This design was run with a modified .lib file in place of the original IHP SG13G2 PDK's. Gate delays, capacitances and power were changed (see the excerpt below), so these are not the results of the original IHP SG13G2. The PDK's .lef, .gds and wire RC files are unchanged.

## src/rtl/multicycle_control_fsm.sv

```systemverilog
// rtl/multicycle_control_fsm.sv - RV64I multi-cycle control FSM with memory-ready wait and sticky fault trap
module multicycle_control_fsm #(
    parameter int TIMEOUT_CYCLES = 255
) (
    input  logic       i_clk,
    input  logic       i_arstn,
    input  logic [6:0] i_op,
    input  logic       i_mem_ready,
    output logic       o_mem_req,
    output logic       o_mem_we,
    output logic       o_adr_src,
    output logic       o_instr_we,
    output logic       o_pc_we,
    output logic       o_branch,
    output logic       o_reg_we,
    output logic [1:0] o_alu_src_a,
    output logic [1:0] o_alu_src_b,
    output logic [2:0] o_alu_op,
    output logic [2:0] o_result_src,
    output logic       o_illegal
);

    typedef enum logic [3:0] {
        S_RESET, S_FETCH, S_DECODE, S_MEMADR, S_MEMREAD, S_MEMWB, S_MEMWRITE, S_EXEC_R,
        S_EXEC_I, S_ALUWB, S_BRANCH, S_JALR_CALC, S_JUMP, S_LUI, S_AUIPC, S_FAULT
    } state_t;

    localparam logic [6:0] OP_LOAD   = 7'b0000011;
    localparam logic [6:0] OP_STORE  = 7'b0100011;
    localparam logic [6:0] OP_R      = 7'b0110011;
    localparam logic [6:0] OP_RW     = 7'b0111011;
    localparam logic [6:0] OP_I      = 7'b0010011;
    localparam logic [6:0] OP_IW     = 7'b0011011;
    localparam logic [6:0] OP_BRANCH = 7'b1100011;
    localparam logic [6:0] OP_JAL    = 7'b1101111;
    localparam logic [6:0] OP_JALR   = 7'b1100111;
    localparam logic [6:0] OP_LUI    = 7'b0110111;
    localparam logic [6:0] OP_AUIPC  = 7'b0010111;

    localparam int CW = (TIMEOUT_CYCLES > 1) ? $clog2(TIMEOUT_CYCLES) : 1;
    localparam logic [CW-1:0] TO_MAX = CW'(TIMEOUT_CYCLES - 1);

    state_t        state;
    state_t        state_next;
    logic [CW-1:0] wait_count;
    logic          mem_state;
    logic          timed_out;
    logic          w_op;

    assign mem_state = (state == S_FETCH) || (state == S_MEMREAD) || (state == S_MEMWRITE);
    assign timed_out = mem_state && !i_mem_ready && (wait_count == TO_MAX);
    assign w_op      = (i_op == OP_RW) || (i_op == OP_IW);

    always_ff @(posedge i_clk or negedge i_arstn) begin
        if (!i_arstn) begin
            state <= S_RESET;
        end else begin
            state <= state_next;
        end
    end

    // Any state change clears the counter, so each memory state starts its wait from zero.
    always_ff @(posedge i_clk or negedge i_arstn) begin
        if (!i_arstn) begin
            wait_count <= '0;
        end else if (state_next != state) begin
            wait_count <= '0;
        end else if (mem_state && !i_mem_ready && (wait_count != TO_MAX)) begin
            wait_count <= wait_count + 1'b1;
        end
    end

    always_comb begin
        state_next = state;
        case (state)
            S_RESET:  state_next = S_FETCH;
            S_FETCH: begin
                if (i_mem_ready)    state_next = S_DECODE;
                else if (timed_out) state_next = S_FAULT;
            end
            S_DECODE: begin
                case (i_op)
                    OP_LOAD, OP_STORE: state_next = S_MEMADR;
                    OP_R, OP_RW:       state_next = S_EXEC_R;
                    OP_I, OP_IW:       state_next = S_EXEC_I;
                    OP_BRANCH:         state_next = S_BRANCH;
                    OP_JAL:            state_next = S_JUMP;
                    OP_JALR:           state_next = S_JALR_CALC;
                    OP_LUI:            state_next = S_LUI;
                    OP_AUIPC:          state_next = S_AUIPC;
                    default:           state_next = S_FAULT;
                endcase
            end
            S_MEMADR: state_next = (i_op == OP_LOAD) ? S_MEMREAD : S_MEMWRITE;
            S_MEMREAD: begin
                if (i_mem_ready)    state_next = S_MEMWB;
                else if (timed_out) state_next = S_FAULT;
            end
            S_MEMWRITE: begin
                if (i_mem_ready)    state_next = S_FETCH;
                else if (timed_out) state_next = S_FAULT;
            end
            S_MEMWB, S_ALUWB, S_BRANCH, S_JUMP, S_LUI, S_AUIPC: state_next = S_FETCH;
            S_EXEC_R, S_EXEC_I: state_next = S_ALUWB;
            S_JALR_CALC:        state_next = S_JUMP;
            S_FAULT:            state_next = S_FAULT;
            default:            state_next = S_FAULT;
        endcase
    end

    always_comb begin
        o_mem_req    = 1'b0;
        o_mem_we     = 1'b0;
        o_adr_src    = 1'b0;
        o_instr_we   = 1'b0;
        o_pc_we      = 1'b0;
        o_branch     = 1'b0;
        o_reg_we     = 1'b0;
        o_alu_src_a  = 2'b00;
        o_alu_src_b  = 2'b00;
        o_alu_op     = 3'b000;
        o_result_src = 3'b000;
        o_illegal    = 1'b0;
        case (state)
            S_FETCH: begin
                o_mem_req   = 1'b1;
                o_alu_src_b = 2'b10;
                o_instr_we  = i_mem_ready;
                o_pc_we     = i_mem_ready;
            end
            S_DECODE: begin
                o_alu_src_a = 2'b01;
                o_alu_src_b = 2'b01;
            end
            S_MEMADR, S_JALR_CALC: begin
                o_alu_src_a = 2'b10;
                o_alu_src_b = 2'b01;
            end
            S_MEMREAD: begin
                o_mem_req = 1'b1;
                o_adr_src = 1'b1;
            end
            S_MEMWB: begin
                o_reg_we     = 1'b1;
                o_result_src = 3'b001;
            end
            S_MEMWRITE: begin
                o_mem_req = 1'b1;
                o_mem_we  = 1'b1;
                o_adr_src = 1'b1;
            end
            S_EXEC_R: begin
                o_alu_src_a = 2'b10;
                o_alu_op    = w_op ? 3'b011 : 3'b010;
            end
            S_EXEC_I: begin
                o_alu_src_a = 2'b10;
                o_alu_src_b = 2'b01;
                o_alu_op    = w_op ? 3'b011 : 3'b010;
            end
            S_ALUWB: o_reg_we = 1'b1;
            // Branch target was latched into ALUOut during DECODE.
            S_BRANCH: begin
                o_alu_src_a  = 2'b10;
                o_alu_op     = 3'b001;
                o_branch     = 1'b1;
                o_result_src = 3'b011;
            end
            S_JUMP: begin
                o_pc_we      = 1'b1;
                o_reg_we     = 1'b1;
                o_result_src = 3'b010;
            end
            S_LUI: begin
                o_reg_we     = 1'b1;
                o_result_src = 3'b100;
            end
            S_AUIPC: begin
                o_reg_we     = 1'b1;
                o_result_src = 3'b011;
            end
            S_FAULT: o_illegal = 1'b1;
            default: ;
        endcase
    end

endmodule
```

## config.mk

```make
export PLATFORM = ihp-sg13g2
export DESIGN_NAME = multicycle_control_fsm
export DESIGN_NICKNAME = d
export VERILOG_FILES = /design/src/rtl/multicycle_control_fsm.sv
export SDC_FILE = /design/constraint.sdc
export NUM_CORES = 1
export LEC_CHECK = 0
export ABC_AREA = 1
export BUFFER_PORTS_ARGS = -buffer_cell sg13g2_buf_2
export CAP_MARGIN = 20
export CORE_AREA = 25 25 103 114
export CTS_CLUSTER_SIZE = 5
export DETAILED_ROUTE_END_ITERATION = 10
export DIE_AREA = 0 0 128 139
export LIB_FILES = /design/modified/sg13g2_stdcell_typ_1p20V_25C.lib
export PLACE_DENSITY = 0.49
export SLEW_MARGIN = 20
export SYNTH_ARGS = -nofsm -noshare
export SYNTH_HDL_FRONTEND = slang
export SYNTH_SLANG_ARGS = --single-unit
```

## constraint.sdc

```tcl
create_clock -name i_clk -period 3 [get_ports i_clk]
set_input_delay 0.3 -clock i_clk [delete_from_list [all_inputs] [get_ports i_clk]]
set_output_delay 0.3 -clock i_clk [all_outputs]
set_load 0.1 [all_outputs]
```

## ihp-sg13g2_excerpts/config.mk

```make
# From ihp-sg13g2/config.mk (excerpt)
# The design's config.mk overrides what is set with ?=.
export DONT_USE_CELLS += \
sg13g2_lgcp_1 \
sg13g2_sighold \
sg13g2_slgcp_1 \
sg13g2_dfrbp_2
export MIN_ROUTING_LAYER    ?= Metal2
export MAX_ROUTING_LAYER    ?= Metal5
```

## ihp-sg13g2_excerpts/tech.lef

```lef
# From ihp-sg13g2/lef/sg13g2_tech.lef (excerpt)
LAYER Metal1
  TYPE ROUTING ;
  DIRECTION HORIZONTAL ;
  PITCH 0.42 ;
  WIDTH 0.16 ;
END Metal1
LAYER Metal2
  TYPE ROUTING ;
  DIRECTION VERTICAL ;
  PITCH 0.48 ;
  WIDTH 0.20 ;
END Metal2
LAYER Metal3
  TYPE ROUTING ;
  DIRECTION HORIZONTAL ;
  PITCH 0.42 ;
  WIDTH 0.20 ;
END Metal3
LAYER Metal4
  TYPE ROUTING ;
  DIRECTION VERTICAL ;
  PITCH 0.48 ;
  WIDTH 0.20 ;
END Metal4
LAYER Metal5
  TYPE ROUTING ;
  DIRECTION HORIZONTAL ;
  PITCH 0.42 ;
  WIDTH 0.20 ;
END Metal5
# From ihp-sg13g2/lef/sg13g2_stdcell.lef (excerpt)
SITE CoreSite
  CLASS CORE ;
  SIZE 0.48 BY 3.78 ;
END CoreSite
```

## ihp-sg13g2_excerpts/setRC.tcl

```tcl
# From ihp-sg13g2/setRC.tcl (excerpt)
# kohm/um and pF/um, for estimates until the routed wires are extracted.
set_layer_rc -layer Metal2 -resistance 2.53519E-03 -capacitance 1.69121E-04
set_layer_rc -layer Metal3 -resistance 1.54329E-03 -capacitance 1.82832E-04
set_layer_rc -layer Metal4 -resistance 6.31424E-04 -capacitance 1.66454E-04
set_layer_rc -layer Metal5 -resistance 6.84051E-04 -capacitance 8.57431E-05
set_wire_rc -signal -resistance 2.07259E-03 -capacitance 1.73072E-04
set_wire_rc -clock -resistance 2.48603E-03 -capacitance 1.44812E-04
```

## ihp-sg13g2_excerpts/modified/cells.lib

```liberty
/* modified .lib: these are not the original PDK's values */
/* An excerpt, not the whole library; the values are the modified ones that the flow read. Cells:
   for some kinds of gate, the type with the most total area after synthesis of run 1. It also
   covers part of the worst setup path after layout of run 1. Delay tables are given for some arcs
   of that path, cut to the rows and columns near its slews and loads. Of an arc's conditions, only
   those that set its delay on the path are kept. The other tables are samples, cut to their first
   index points. Other cells, attributes and tables are omitted. */
/* /design/modified/sg13g2_stdcell_typ_1p20V_25C.lib (modified) */
library (sg13g2_stdcell_typ_1p20V_25C) {
  delay_model : table_lookup;
  capacitive_load_unit (1,pf);
  leakage_power_unit : "1pW";
  time_unit : "1ns";
  voltage_unit : "1V";
  nom_voltage : 1.2;
  power_lut_template (POWER_7x7ds1) {
    variable_1 : input_transition_time;
    variable_2 : total_output_net_capacitance;
  }
  lu_table_template (TIMING_DELAY_7x7ds1) {
    variable_1 : input_net_transition;
    variable_2 : total_output_net_capacitance;
  }
  power_lut_template (passive_POWER_7x1ds1) {
    variable_1 : input_transition_time;
  }
  cell (sg13g2_a21oi_1) {
    area : 9.072;
    cell_leakage_power : 65.2519;
    pin (Y) {
      direction : "output";
      function : "!((A1*A2)+B1)";
      max_capacitance : 0.3;
      timing () {
        related_pin : "A1";
        timing_sense : negative_unate;
        timing_type : combinational;
        cell_rise (TIMING_DELAY_7x7ds1) {
          index_1 ("0.0186, 0.0966");
          index_2 ("0.001, 0.0234, 0.039");
          values ( \
            "0.0670816, 0.255545, 0.384292", \
            "0.103886, 0.301962, 0.431315" \
          );
        }
      }
    }
    pin (A1) {
      direction : "input";
      capacitance : 0.00355643;
      rise_capacitance : 0.00352339;
      fall_capacitance : 0.00358947;
    }
    pin (A2) {
      direction : "input";
      capacitance : 0.0035984;
      rise_capacitance : 0.00365307;
      fall_capacitance : 0.00354373;
    }
    pin (B1) {
      direction : "input";
      capacitance : 0.00339638;
      rise_capacitance : 0.00347958;
      fall_capacitance : 0.00331319;
    }
  }
  cell (sg13g2_and3_1) {
    area : 12.7008;
    cell_leakage_power : 137.862;
    pin (X) {
      direction : "output";
      function : "(A*B*C)";
      max_capacitance : 0.3;
      timing () {
        related_pin : "A";
        timing_sense : positive_unate;
        timing_type : combinational;
        cell_rise (TIMING_DELAY_7x7ds1) {
          index_1 ("0.0186, 0.0966, 0.174");
          index_2 ("0.001, 0.0234");
          values ( \
            "0.129457, 0.238332", \
            "0.175248, 0.284858", \
            "0.208583, 0.320403" \
          );
        }
      }
    }
    pin (A) {
      direction : "input";
      capacitance : 0.00258643;
      rise_capacitance : 0.00257917;
      fall_capacitance : 0.00259369;
    }
    pin (B) {
      direction : "input";
      capacitance : 0.0025647;
      rise_capacitance : 0.00260766;
      fall_capacitance : 0.00252174;
    }
    pin (C) {
      direction : "input";
      capacitance : 0.00257293;
      rise_capacitance : 0.00262814;
      fall_capacitance : 0.00251772;
    }
  }
  cell (sg13g2_buf_1) {
    area : 7.2576;
    cell_leakage_power : 62.8807;
    pin (X) {
      direction : "output";
      function : "A";
      max_capacitance : 0.3;
      timing () {
        related_pin : "A";
        timing_sense : positive_unate;
        timing_type : combinational;
        cell_rise (TIMING_DELAY_7x7ds1) {
          index_1 ("0.0186, 0.0966");
          index_2 ("0.001, 0.0234, 0.039");
          values ( \
            "0.0661022, 0.153369, 0.211325", \
            "0.110356, 0.198473, 0.256524" \
          );
        }
      }
    }
    pin (A) {
      direction : "input";
      capacitance : 0.00235393;
      rise_capacitance : 0.00238444;
      fall_capacitance : 0.00232341;
    }
  }
  cell (sg13g2_dfrbpq_1) {
    area : 48.9888;
    cell_leakage_power : 490.095;
    pin (Q) {
      direction : "output";
      function : "IQ";
      max_capacitance : 0.3;
      timing () {
        related_pin : "CLK";
        timing_sense : non_unate;
        timing_type : rising_edge;
        cell_rise (TIMING_DELAY_7x7ds1) {
          index_1 ("0.0186, 0.0966, 0.174");
          index_2 ("0.039, 0.0648, 0.108");
          values ( \
            "0.33109, 0.420928, 0.570355", \
            "0.378918, 0.468307, 0.617834", \
            "0.410839, 0.500215, 0.649695" \
          );
        }
      }
    }
    pin (CLK) {
      direction : "input";
      capacitance : 0.00265889;
      rise_capacitance : 0.00285058;
      fall_capacitance : 0.00243526;
      internal_power () {
        rise_power (passive_POWER_7x1ds1) {
          index_1 ("0.0186, 0.0966");
          values ( \
            "0.00817463, 0.00788877" \
          );
        }
      }
    }
    pin (D) {
      direction : "input";
      capacitance : 0.00136284;
      rise_capacitance : 0.00135315;
      fall_capacitance : 0.00137253;
    }
    pin (RESET_B) {
      direction : "input";
      capacitance : 0.00488319;
      rise_capacitance : 0.00489273;
      fall_capacitance : 0.00487524;
    }
    ff (IQ,IQN) {
      clear : "RESET_B'";
      clocked_on : "CLK";
      next_state : "D";
    }
  }
  cell (sg13g2_inv_1) {
    area : 5.4432;
    cell_leakage_power : 51.0326;
    pin (Y) {
      direction : "output";
      function : "!(A)";
      max_capacitance : 0.3;
      timing () {
        related_pin : "A";
        timing_sense : negative_unate;
        timing_type : combinational;
        cell_rise (TIMING_DELAY_7x7ds1) {
          index_1 ("0.0966, 0.174, 0.3294, 0.6408");
          index_2 ("0.001, 0.0234");
          values ( \
            "0.0561651, 0.179604", \
            "0.0697376, 0.227052", \
            "0.0866445, 0.300453", \
            "0.106484, 0.407051" \
          );
        }
      }
    }
    pin (A) {
      direction : "input";
      capacitance : 0.00309685;
      rise_capacitance : 0.00315274;
      fall_capacitance : 0.00304097;
    }
  }
  cell (sg13g2_nand2_1) {
    area : 7.2576;
    cell_leakage_power : 39.8103;
    pin (Y) {
      direction : "output";
      function : "!(A*B)";
      max_capacitance : 0.3;
      timing () {
        related_pin : "B";
        timing_sense : negative_unate;
        timing_type : combinational;
        cell_rise (TIMING_DELAY_7x7ds1) {
          index_1 ("0.0966, 0.174");
          index_2 ("0.001, 0.0234");
          values ( \
            "0.0929811, 0.237582", \
            "0.117369, 0.299218" \
          );
        }
      }
      internal_power () {
        related_pin : "B";
        rise_power (POWER_7x7ds1) {
          index_1 ("0.0186, 0.0966, 0.174");
          index_2 ("0.001, 0.0234, 0.039");
          values ( \
            "0.00182224, 0.00196007, 0.00193701", \
            "0.00167973, 0.0018329, 0.00183776", \
            "0.00178841, 0.00177529, 0.00180996" \
          );
        }
      }
    }
    pin (A) {
      direction : "input";
      capacitance : 0.0031168;
      rise_capacitance : 0.00316185;
      fall_capacitance : 0.00307176;
    }
    pin (B) {
      direction : "input";
      capacitance : 0.00321637;
      rise_capacitance : 0.00334371;
      fall_capacitance : 0.00308902;
    }
  }
  cell (sg13g2_nor2_2) {
    area : 10.8864;
    cell_leakage_power : 117.761;
    pin (Y) {
      direction : "output";
      function : "!(A+B)";
      max_capacitance : 0.3;
      timing () {
        related_pin : "B";
        timing_sense : negative_unate;
        timing_type : combinational;
        cell_fall (TIMING_DELAY_7x7ds1) {
          index_1 ("0.0186, 0.0966, 0.174");
          index_2 ("0.001, 0.0234");
          values ( \
            "0.0381312, 0.0918881", \
            "0.0745623, 0.168006", \
            "0.0937629, 0.217828" \
          );
        }
      }
      internal_power () {
        related_pin : "B";
        rise_power (POWER_7x7ds1) {
          index_1 ("0.0186, 0.0966, 0.174");
          index_2 ("0.001, 0.0234, 0.039");
          values ( \
            "0.00443825, 0.00528241, 0.00538595", \
            "0.00438782, 0.00468843, 0.00480612", \
            "0.00472928, 0.00461858, 0.00473244" \
          );
        }
      }
    }
    pin (A) {
      direction : "input";
      capacitance : 0.00719612;
      rise_capacitance : 0.00713942;
      fall_capacitance : 0.00725281;
    }
    pin (B) {
      direction : "input";
      capacitance : 0.00694936;
      rise_capacitance : 0.00713139;
      fall_capacitance : 0.00676731;
    }
  }
  cell (sg13g2_o21ai_1) {
    area : 9.072;
    cell_leakage_power : 73.4512;
    pin (Y) {
      direction : "output";
      function : "!((A1+A2)*B1)";
      max_capacitance : 0.3;
      timing () {
        related_pin : "A1";
        timing_sense : negative_unate;
        timing_type : combinational;
        cell_rise (TIMING_DELAY_7x7ds1) {
          index_1 ("0.0186, 0.0966");
          index_2 ("0.001, 0.0234");
          values ( \
            "0.100262, 0.33544", \
            "0.143022, 0.384048" \
          );
        }
      }
    }
    pin (A1) {
      direction : "input";
      capacitance : 0.00380985;
      rise_capacitance : 0.00391452;
      fall_capacitance : 0.00370518;
    }
    pin (A2) {
      direction : "input";
      capacitance : 0.00377488;
      rise_capacitance : 0.00398612;
      fall_capacitance : 0.00356364;
    }
    pin (B1) {
      direction : "input";
      capacitance : 0.00362688;
      rise_capacitance : 0.00372857;
      fall_capacitance : 0.00352519;
    }
  }
  cell (sg13g2_tielo) {
    area : 7.2576;
    cell_leakage_power : 58.4265;
    pin (L_LO) {
      direction : "output";
      function : "0";
    }
  }
  cell (sg13g2_xnor2_1) {
    area : 14.5152;
    cell_leakage_power : 183.081;
    pin (Y) {
      direction : "output";
      function : "!(A^B)";
      max_capacitance : 0.3;
      timing () {
        related_pin : "B";
        timing_sense : positive_unate;
        timing_type : combinational;
        when : "A";
        cell_fall (TIMING_DELAY_7x7ds1) {
          index_1 ("0.0186, 0.0966, 0.174");
          index_2 ("0.001, 0.0234");
          values ( \
            "0.129492, 0.293742", \
            "0.187124, 0.355718", \
            "0.224546, 0.395222" \
          );
        }
      }
    }
    pin (A) {
      direction : "input";
      capacitance : 0.0059591;
      rise_capacitance : 0.00599428;
      fall_capacitance : 0.00592392;
    }
    pin (B) {
      direction : "input";
      capacitance : 0.00539361;
      rise_capacitance : 0.00541619;
      fall_capacitance : 0.00537103;
    }
  }
}
```

The following results are with the modified .lib, not the original.
# Yosys cells after proc, flatten, opt, wreduce, memory -nomap -nowiden
# Cells that the tools add are included.
[word_totals]
regBits = 12
out_inout_bits = 18
[classes]
n_reduce_logical = 20
n_eq_ne = 29
mux = 22
n_addsub = 1
[op_table]
columns = ["op", "count"]
rows = [
  ["$pmux W4 S9", 1],
  ["$eq A4 B4 Y1 const B", 8],
  ["$pmux W4 S8", 1],
  ["$eq A7 B6 Y1 const B", 4],
  ["$eq A7 B5 Y1 const B", 3],
  ["$eq A7 B7 Y1 const B", 3],
  ["$eq A4 B3 Y1 const B", 4],
  ["$mux W4", 4],
  ["$mux W8", 2],
  ["$pmux W2 S2", 3],
  ["$pmux W3 S4", 1],
  ["$reduce_or A2 Y1", 6],
  ["$reduce_or A5 Y1", 2],
  ["$add A8 B1 Y8 const B", 1],
  ["$eq A4 B2 Y1 const B", 2],
  ["$eq A8 B8 Y1 const B", 1],
  ["$mux W1", 8],
  ["$ne A8 B8 Y1 const B", 1],
  ["$eq A7 B2 Y1 const B", 1],
  ["$reduce_or A7 Y1", 1],
  ["$eq A4 B1 Y1 const B", 1],
  ["$logic_not A4 Y1", 1],
  ["$ne A4 B4 Y1", 1],
  ["$reduce_or A4 Y1", 1],
  ["7 further kinds", 11],
]

# Depth between registers and ports, before layout
# Gate-level depths: netlist of run 1.
[depth]
ltp_word = 10
mapped_depth = 14
depth_no_buf = 14

# Worst setup path after synthesis of run 1
# Ideal clock, no wire load.
[synth_path]
kind = "reg2out"
start = "register state[2]"
end = "output port o_alu_src_a[1]"
t_required_ns = 2.700
n_path_buf = 0
arrival_ns = 3.097
path_slack_ns = -0.397
stages_incl_launch_ff = 7
cell_sequence = "dfrbpq_1 > inv_4 > nor2_2 > inv_4 > o21ai_1 > nor2_2 > nand2_1"
[synth_via]
elab_chain_len = 3
[synth_rtl]
columns = ["item", "line", "rtl"]
rows = [
  ["start, declared", "43", "state_t state;"],
  ["start signal, assigned", "58", "state <= state_next;"],
  ["$eq A4 B4 Y1 (tied with other cells)", "124", "case (state)"],
  ["$reduce_or A5 Y1 (no source line)", "--", ""],
  ["$pmux W2 S2 (*)", "124", ""],
  ["end, declared", "16", "output logic [1:0] o_alu_src_a,"],
]
# Mark *: on every way between the ends. The rest lies on a longest branch, timed or not.

# Final worst setup path of run 1
[layout_path]
start = "register state[3]"
end = "register wait_count[4]"
[layout_via]
elab_chain_len = 10
[layout_rtl]
columns = ["item", "line", "rtl"]
rows = [
  ["$eq A4 B1 Y1 or $eq A4 B3 Y1 (tied branches)", "50, 75", ""],
  ["$logic_or A1 B1 Y1 (2 in a row)", "50", "assign mem_state = (state == S_FETCH) || (state == S_MEMREAD) || (state == S_MEMWRITE);"],
  ["$logic_and A1 B1 Y1 (2 in a row)", "51", "assign timed_out = mem_state && !i_mem_ready && (wait_count == TO_MAX);"],
  ["$mux W4", "79, 97, 101", ""],
  ["$mux W4, on equally long branches", "78, 100, 96", ""],
  ["$pmux W4 S9 (*)", "75", "case (state)"],
  ["net state_next[3]", "44", "state_t state_next;"],
  ["$ne A4 B4 Y1 (*)", "66", "end else if (state_next != state) begin"],
  ["$mux W8 or $reduce_bool A2 Y1 (tied branches)", "--", ""],
  ["end signal, assigned", "69", "wait_count <= wait_count + 1'b1;"],
  ["end, declared", "45", "logic [CW-1:0] wait_count;"],
]
# Mark *: on every way through the listed nets, which the timed path passes. The rest lies on a longest branch.
# A chain may end at the register's enable or synchronous reset.

# Use of the excerpt's cells after synthesis of run 1
[synth_cells_by_type]
columns = ["lib_cell", "count", "total_area_um2"]
rows = [
  ["dfrbpq_1", 12, 587.9],
  ["nand2_1", 30, 217.7],
  ["nor2_2", 17, 185.1],
  ["inv_1", 31, 168.7],
  ["a21oi_1", 14, 127.0],
  ["xnor2_1", 6, 87.1],
  ["o21ai_1", 8, 72.6],
  ["and3_1", 2, 25.4],
  ["buf_1", 1, 7.3],
  ["tielo", 1, 7.3],
  ["types not in the excerpt (12)", 82, 785.6],
  ["all cells", 204, 2271.6],
]

# Cell delays on the worst setup path of the routed design of run 1
# With extracted wires. A load is pins plus wire; the timer also models wire resistance, so a delay can differ from the table's value at that load.
[layout_launch]
kind = "reg2reg"
launch_clk_at_ns = 0.2335
[layout_arcs]
columns = ["lib_cell", "arc", "edges", "wire_delay_in_ns", "input_slew_ns", "fanout", "load_cap_pF", "cell_delay_ns"]
rows = [
  ["dfrbpq_1", "CLK to Q", "rise to rise", 0.0000, 0.0568, 5, 0.0500, 0.3923],
  ["nor2_2", "A to Y", "rise to fall", 0.0011, 0.2590, 2, 0.0175, 0.2392],
  ["inv_4", "A to Y", "fall to rise", 0.0002, 0.1609, 4, 0.0251, 0.0951],
  ["nor2_2", "B to Y", "rise to fall", 0.0002, 0.0764, 3, 0.0208, 0.1386],
  ["inv_4", "A to Y", "fall to rise", 0.0001, 0.1721, 3, 0.0275, 0.1022],
  ["nand2_2", "A to Y", "rise to fall", 0.0001, 0.0825, 3, 0.0119, 0.1296],
  ["nand2_1", "B to Y", "fall to rise", 0.0001, 0.0991, 1, 0.0036, 0.1105],
  ["nand2_1", "A to Y", "rise to fall", 0.0000, 0.0773, 1, 0.0041, 0.1111],
  ["a21oi_1", "A1 to Y", "fall to rise", 0.0000, 0.0828, 1, 0.0113, 0.1876],
  ["nand2_2", "B to Y", "rise to fall", 0.0002, 0.1728, 2, 0.0086, 0.1639],
  ["xnor2_1", "B to Y", "fall to fall", 0.0001, 0.0945, 1, 0.0076, 0.2351],
  ["a21oi_2", "B1 to Y", "fall to rise", 0.0000, 0.1206, 8, 0.0482, 0.3239],
  ["nand3_1", "B to Y", "rise to fall", 0.0011, 0.3170, 1, 0.0053, 0.2727],
  ["inv_1", "A to Y", "fall to rise", 0.0001, 0.1829, 1, 0.0020, 0.0782],
]
[layout_path_end]
arrival_ns = 2.8167
t_required_ns = 3.0877
path_slack_ns = 0.2709

The following results are with the modified .lib, not the original.
==> Implementation_results.wiki, run 1 <==
{| class="wikitable"
! Metric !! Value
|-
| Data arrival, critical path || 2.82 ns
|-
| Area occupied by multi-input gates || 1406 um2
|-
| Post-route Metal2 wirelength || 2819 um
|-
| Top cell type's share of synthesized area || 0.2588
|-
| Die width || 128 um
|-
| Detailed-routing iteration count for the pre-antenna-repair pass || 4
|-
| Slew Limit Fails || 0
|-
| Clock sink count || 12
|-
| Maximum frequency from static timing analysis || 366.4 MHz
|-
| Cell row count || 23
|-
| Final Total Pwr || 1.061 mW
|-
| Critical path's largest stage delay || 0.39 ns
|-
| Yosys Warn Count || 1
|-
| Sum of negative setup slack || 0 ns
|-
| Status || completed
|-
| Non-filler cells in the finished layout || 240
|-
| Period utilisation layout || 0.9097
|-
| Max-fanout violation count || 0
|-
| Final-report setup violation count || 0
|-
| HP Class || in -> async
|-
| Sum of routed wire length over all layers || 5067 um
|-
| Average cell area after synthesis || 11.14 um2
|-
| Crit-path cells || nor2_2 -> inv_4 -> nor2_2 -> inv_4 -> nand2_2 -> nand2_1 -> nand2_1 -> a21oi_1 -> nand2_2 -> xnor2_1 -> a21oi_2 -> nand3_1 -> inv_1
|-
| CORE AREA || 6719 um2
|-
| Netlist area before placement || 2272 um2
|-
| Cell with the biggest individual delay on the critical path || dfrbpq_1
|-
| Number of buffers inserted for hold repair after clock tree synthesis || 0
|-
| Register area share after synthesis || 0.2588
|-
| Placed cell area || 2556 um2
|-
| Metal3 Wirelength || 2214 um
|-
| Transition time of the tightest slew-check pin || 0.3719 ns
|-
| Number of H-tree branching levels || 1
|-
| Clock transition time at the flip-flop clock pins of the worst setup and hold paths || 0.06 ns
|-
| Initial standard-cell utilization of the core || 0.3381
|-
| TritonCTS clock tree || built
|-
| Post-layout instance area || 2638 um2
|-
| Worst Clk Skew || 0.005141 ns
|-
| Boundary pin count || 28
|-
| Reported max-cap violation count || 0
|-
| Metal4 wire length || 34 um
|-
| Antenna diodes || 0
|-
| Max clock buf depth || 2
|-
| Placer Congestion || 0.5172
|-
| Remaining antenna violation count after routing || 0
|-
| Post-detailed-route DRC marker count || 0
|-
| Slack of the worst reg-to-reg path || 0.27 ns
|-
| Number of antenna violations at the first check in global routing || 0
|-
| Buffers added on ports || 26
|-
| Clock Latency Late Sink || 0.24 ns
|-
| Fin nets || 251
|-
| Filler cell count || 484
|-
| Sort of element at the end of the critical path || register
|-
| Syn_nets || 214
|-
| Fraction of layout instances using a drive strength above 1 || 0.3667
|-
| Largest net degree at the start of global routing || 9
|-
| Leading post-synthesis cells by cell area || dfrbpq_1 26%, nand2_1 9.6%, nand3_1 8.8%
|-
| Vias after detailed routing || 1295
|-
| Dpl cells || 235
|-
| Max rail drop VDD || 0.005053 V
|-
| Synthesized instance count || 204
|-
| RSZ-0062 raised after global routing || no
|-
| Shortest clock period the worst path allows after layout || 2.729 ns
|-
| Leakage power || 248.6 nW
|-
| Critical Setup Path Class || reg -> reg
|-
| Num tapcells || 0
|-
| Die area || 17790 um2
|-
| Hold violation total from the final report || 0
|-
| Vias in the first global route || 1361
|-
| Cell type with the highest aggregate area in the netlist || dfrbpq_1
|-
| Wire length of the first global-routing pass || 8150 um
|-
| Count of state elements after synthesis || 12
|-
| Pwr/cell area || 402.3 nW/um2
|-
| Residual overflow from global routing || 0
|-
| Cell at the root of the clock tree || buf_4
|-
| HPWL after DPL || 4273 um
|-
| Leading cell types in the layout, fill and taps excluded || 31 x inv_1, 27 x nand2_1, 26 x buf_2
|-
| Most common cell after layout, fill and taps aside || inv_1
|-
| Maximum fanout encountered on the critical timing path || 8
|-
| Type of element launching the critical path || register
|-
| Relative max-transition margin || 0.8517
|-
| Y dimension of the die || 139 um
|-
| Synth cell types || 22
|-
| Critical Path RT || 3.09 ns
|-
| Total global routing track utilization || 0.03965
|-
| Worst slack on hold paths || 0.3618 ns
|-
| Total CTS buffers || 3
|-
| Detailed-route vias per instance || 5.396
|-
| Uppermost metal layer occupied by signal nets || Metal4
|-
| Detailed router's first-iteration violation count || 53
|-
| Seq. cell area || 589.7 um2
|-
| Layout overhead on the synthesized area || 16.13%
|-
| Drt wl/cell || 21.11 um
|}
worst max-delay path: cells and delay by family, from the launching register on:
kind | cells | cell delay (ns)
xor gates and xnor gates | 1 | 0.24
buffers and inverters | 3 | 0.28
AOI/OAI and AO/OA | 2 | 0.51
DFF | 1 | 0.39
and+or+nand+nor | 7 | 1.16
layout make-up:
class                      instances  area share
timing repair buffer              33      0.1149
multi-input combinational        146      0.5330
sequential                        12      0.2235
clock buffer                       4     0.01926
tie                                1    0.002751
inverter                          44      0.1066
registers in the layout, indices dropped and copies added (netlist names):
register    cells
wait_count      8
state           4
cell usage after synthesis (all sizes together):
| cell type | count |
|---|---|
| nor2 | 34 |
| a21oi | 18 |
| nand4 | 1 |
| buf | 1 |
| tielo | 1 |
| o21ai | 8 |
| and3 | 3 |
| dfrbpq | 12 |
| a221oi | 1 |
| nand2 | 47 |
| nor2b | 3 |
| xor2 | 2 |
| nand3 | 22 |
| inv | 44 |
| a21o | 1 |
| xnor2 | 6 |
cells by family (layout without fill, tap and decap cells):
group,count (synthesis),count (layout),synth area share
other,1,1,0.003195
AND/OR/NAND/NOR,110,110,0.4345
AO/OA/AOI/OAI,28,28,0.1254
XOR/XNOR,8,8,0.05112
flip-flops,12,12,0.2588
buffers and inverters,45,81,0.1270
metrics by stage:
step	utilization	setup slack, ns
after floorplan	-	-0.3900
after global placement	0.3805	0.1555
after detailed placement	0.3805	0.1665
after CTS	0.3881	0.1360
after global routing	0.3927	0.02757
final	0.3927	0.2709
per-layer routing:
| metal | GRT usage | vias up |
|---|---|---|
| Metal3 | 0.06117 | 8 |
| Metal5 | 0 | - |
| Metal1 | - | 714 |
| Metal4 | 0 | 0 |
| Metal2 | 0.1014 | 573 |
path summary, 6_finish.rpt:
path / from / depth (start not counted) / endpoint
max: state[3] / 13 / wait_count[4]
max reg2reg: state[3] / 13 / wait_count[4]
min reg2reg: wait_count[7] / 3 / wait_count[7]
min: i_arstn / 1 / wait_count[4]
min in group i_clk: wait_count[7] / 3 / wait_count[7]
max in group asynchronous: i_arstn / 2 / wait_count[7]
power breakdown:
| part | internal (mW) | switching, mW |
|---|---|---|
| logic | 0.200 | 0.546 |
| clock network | 0.0518 | 0.0346 |
| registers | 0.191 | 0.0388 |
| total | 0.442 | 0.619 |
repair_timing:
action	in CTS	in global routing
resized for setup	0	2
setup buffers	0	1
endpoints found under the setup margin	0	8
No activity file was read; power rests on OpenSTA's default activity.
==> run 2: changes to the inputs <==
Settings changed: BUFFER_PORTS_ARGS -buffer_cell sg13g2_buf_2 to unset, DONT_BUFFER_PORTS set to 1, MAX_ROUTING_LAYER set to Metal4, PLACE_DENSITY 0.49 to 0.44.
Clock period 3 ns to 2.6 ns, I/O delays scaled along.
The following results are with the modified .lib, not the original.
==> Implementation_results.wiki, run 2 (same netlist as run 1, synthesis figures left out) <==
{| class="wikitable"
! Metric !! Value
|-
| Transition time of the tightest slew-check pin || 0.5815 ns (+0.2097 ns)
|-
| Cell type with the highest occurrence count on the critical path || nor2_2
|-
| Metal4 wire length || 234 um (+590%)
|-
| Worst reg2reg path startpoint || state[1]
|-
| Worst slack on hold paths || 0.1352 ns (-0.2267 ns)
|-
| Data arrival, critical path || 2.57 ns (-0.25 ns)
|-
| Y dimension of the die || 139 um (unchanged)
|-
| Maximum frequency from static timing analysis || 403.1 MHz (+10%)
|-
| Max rail drop VDD || 0.003071 V (-39%)
|-
| Critical Path RT || 2.69 ns (-0.40 ns)
|-
| HPWL after DPL || 4891 um (+14%)
|-
| Slack of the worst reg-to-reg path || 0.12 ns (-0.15 ns)
|-
| Layout overhead on the synthesized area || 31.07%
|-
| Detailed router's first-iteration violation count || 116 (+120%)
|-
| Post-route Metal2 wirelength || 3099 um (+9.9%)
|-
| Clock transition time at the flip-flop clock pins of the worst setup and hold paths || 0.07 ns (about the same)
|-
| Worst Slack Setup Final || 0.1191 ns (-0.1518 ns)
|-
| Clock sink count || 12 (unchanged)
|-
| HP Class || in -> async
|-
| Metal3 Wirelength || 2434 um (+9.9%)
|-
| Fraction of layout instances using a drive strength above 1 || 0.2750 (-0.09167)
|-
| RSZ-0062 raised after global routing || yes
|-
| Critical path capture point || wait_count[7]
|-
| Largest net degree at the start of global routing || 13 (+4)
|-
| Wire length of the first global-routing pass || 8690 um (+6.6%)
|-
| Leakage power || 232.9 nW (-6.3%)
|-
| CORE AREA || 6719 um2 (unchanged)
|-
| TritonCTS clock tree || built
|-
| Shortest clock period the worst path allows after layout || 2.481 ns (-0.2482 ns)
|-
| Max-fanout violation count || 0 (unchanged)
|-
| First element of the critical path || state[1]
|-
| Period utilisation layout || 0.9542 (+0.04450)
|-
| Initial standard-cell utilization of the core || 0.3381 (unchanged)
|-
| Number of antenna violations at the first check in global routing || 0 (unchanged)
|-
| Number of H-tree branching levels || 1 (unchanged)
|-
| Crit-path cells || buf_4 -> inv_2 -> nor2_2 -> buf_2 -> nand2_1 -> nor2_2 -> nor2_2 -> nand3_1 -> buf_2 -> nor2_2 -> nand2_2 -> a21oi_2 -> buf_8 -> nand3_1 -> inv_1
|-
| Detailed-routing iteration count for the pre-antenna-repair pass || 4 (unchanged)
|-
| Buffers added on ports || 0 (-100%)
|-
| Reported max-cap violation count || 0 (unchanged)
|-
| Boundary pin count || 28 (unchanged)
|-
| Fin nets || 291 (+16%)
|-
| Status || completed
|-
| Hold violation total from the final report || 0 (unchanged)
|-
| Total global routing track utilization || 0.05918 (+0.01953)
|-
| Post-Route Utilization || 0.4432 (+0.05050)
|-
| Relative max-transition margin || 0.7681 (-0.08361)
|-
| Sum of routed wire length over all layers || 5768 um (+14%)
|-
| Antenna diodes || 0 (unchanged)
|-
| Vias after detailed routing || 1487 (+15%)
|-
| Num tapcells || 0 (unchanged)
|-
| Seq. cell area || 595.1 um2 (+0.92%)
|-
| Register name with the most flops || wait_count
|-
| Placer Congestion || 0.6331 (+22%)
|-
| Vias in the first global route || 1410 (+3.6%)
|-
| Cell at the root of the clock tree || buf_4
|-
| Post-detailed-route DRC marker count || 0 (unchanged)
|-
| Die area || 17790 um2 (unchanged)
|-
| Placed cell area || 2794 um2 (+9.3%)
|-
| Number of buffers inserted for hold repair after clock tree synthesis || 0 (unchanged)
|-
| Type of element launching the critical path || register
|-
| Pwr/cell area || 471.5 nW/um2 (+17%)
|-
| Register-to-Register Path Depth || 15 (+2)
|-
| Detailed-route vias per instance || 5.311 (-1.6%)
|-
| Sort of element at the end of the critical path || register
|-
| Filler cell count || 455 (-6.0%)
|-
| Max FFs per register || 8 (unchanged)
|-
| Worst setup slack after placement || 0.01349 ns (-0.1531 ns)
|-
| Clock Latency Late Sink || 0.24 ns (about the same)
|-
| Leading cell types in the layout, fill and taps excluded || 63 x buf_1, 31 x inv_1, 28 x nand2_1
|-
| Uppermost metal layer occupied by signal nets || Metal4
|-
| Maximum fanout encountered on the critical timing path || 8 (unchanged)
|-
| Drt wl/cell || 20.60 um (-2.4%)
|-
| Cell with the biggest individual delay on the critical path || dfrbpq_2
|-
| Total CTS buffers || 3 (unchanged)
|-
| Most common cell after layout, fill and taps aside || buf_1
|-
| Final Total Pwr || 1.404 mW (+32%)
|-
| Worst Clk Skew || 0.002356 ns (-0.002786 ns)
|-
| Endpoint of the worst-slack reg-to-reg timing path || wait_count[7]
|-
| Area occupied by multi-input gates || 1415 um2 (+0.65%)
|-
| Die width || 128 um (unchanged)
|-
| Residual overflow from global routing || 0 (unchanged)
|-
| Slew Limit Fails || 0 (unchanged)
|-
| Max clock buf depth || 2 (unchanged)
|-
| Critical path's largest stage delay || 0.28 ns (-0.11 ns)
|-
| Critical Setup Path Class || reg -> reg
|-
| Remaining antenna violation count after routing || 0 (unchanged)
|-
| Final-report setup violation count || 0 (unchanged)
|-
| Post-layout instance area || 2977 um2 (+13%)
|-
| Cell row count || 23 (unchanged)
|-
| Largest registers || wait_count x8, state x4
|}
[run 2: cell type report]
class                   instances  area share
flip-flops and latches         12      0.1999
multi-input cells             146      0.4753
inverters                      44     0.09445
tie cells                       1    0.002438
repair buffers                 73      0.2108
clock buffers                   4     0.01706
[run 2: critical path, delay by kind of cell (launching register included)]
family | cells | cell delay [ns]
compound gates | 1 | 0.15
buf+inv | 6 | 0.72
flops | 1 | 0.28
simple gates | 8 | 1.19
[run 2: metrics by stage]
step                std cells  setup TNS, ns
floorplan                 204         -7.340
global placement          262              0
detailed placement        262              0
CTS                       266              0
global route              280        -0.1938
finish                    280              0
[run 2: how the worst min path moves through the flow]
| stage | slack (ns) | endpoint | cells past startpoint |
|---|---|---|---|
| after floorplan | 0.38 | state[0] | 0 |
| after global placement | 0.39 | wait_count[0] | 0 |
| after detailed placement | 0.39 | wait_count[1] | 0 |
| after CTS | 0.14 | wait_count[1] | 0 |
| after global routing | 0.12 | wait_count[1] | 0 |
| final | 0.14 | wait_count[1] | 0 |
[run 2: layer usage]
layer,up-vias,GRT usage
Metal5,-,-
Metal4,0,0.002838
Metal3,46,0.06547
Metal2,647,0.1076
Metal1,794,-
[run 2: timing repair]
action | in CTS | in global routing
pin swaps | 0 | 22
setup endpoints to repair | 1 | 8
gates resized for setup | 1 | 8
hold endpoints to repair | 0 | 0
gates cloned | 0 | 0
setup buffers | 0 | 14
[run 2: report_power, final]
part / total [mW] / switching [mW] / internal [mW]
combinational: 1.05 / 0.677 / 0.373
sequential: 0.251 / 0.0284 / 0.223
clock: 0.103 / 0.0428 / 0.0599
total: 1.40 / 0.748 / 0.656
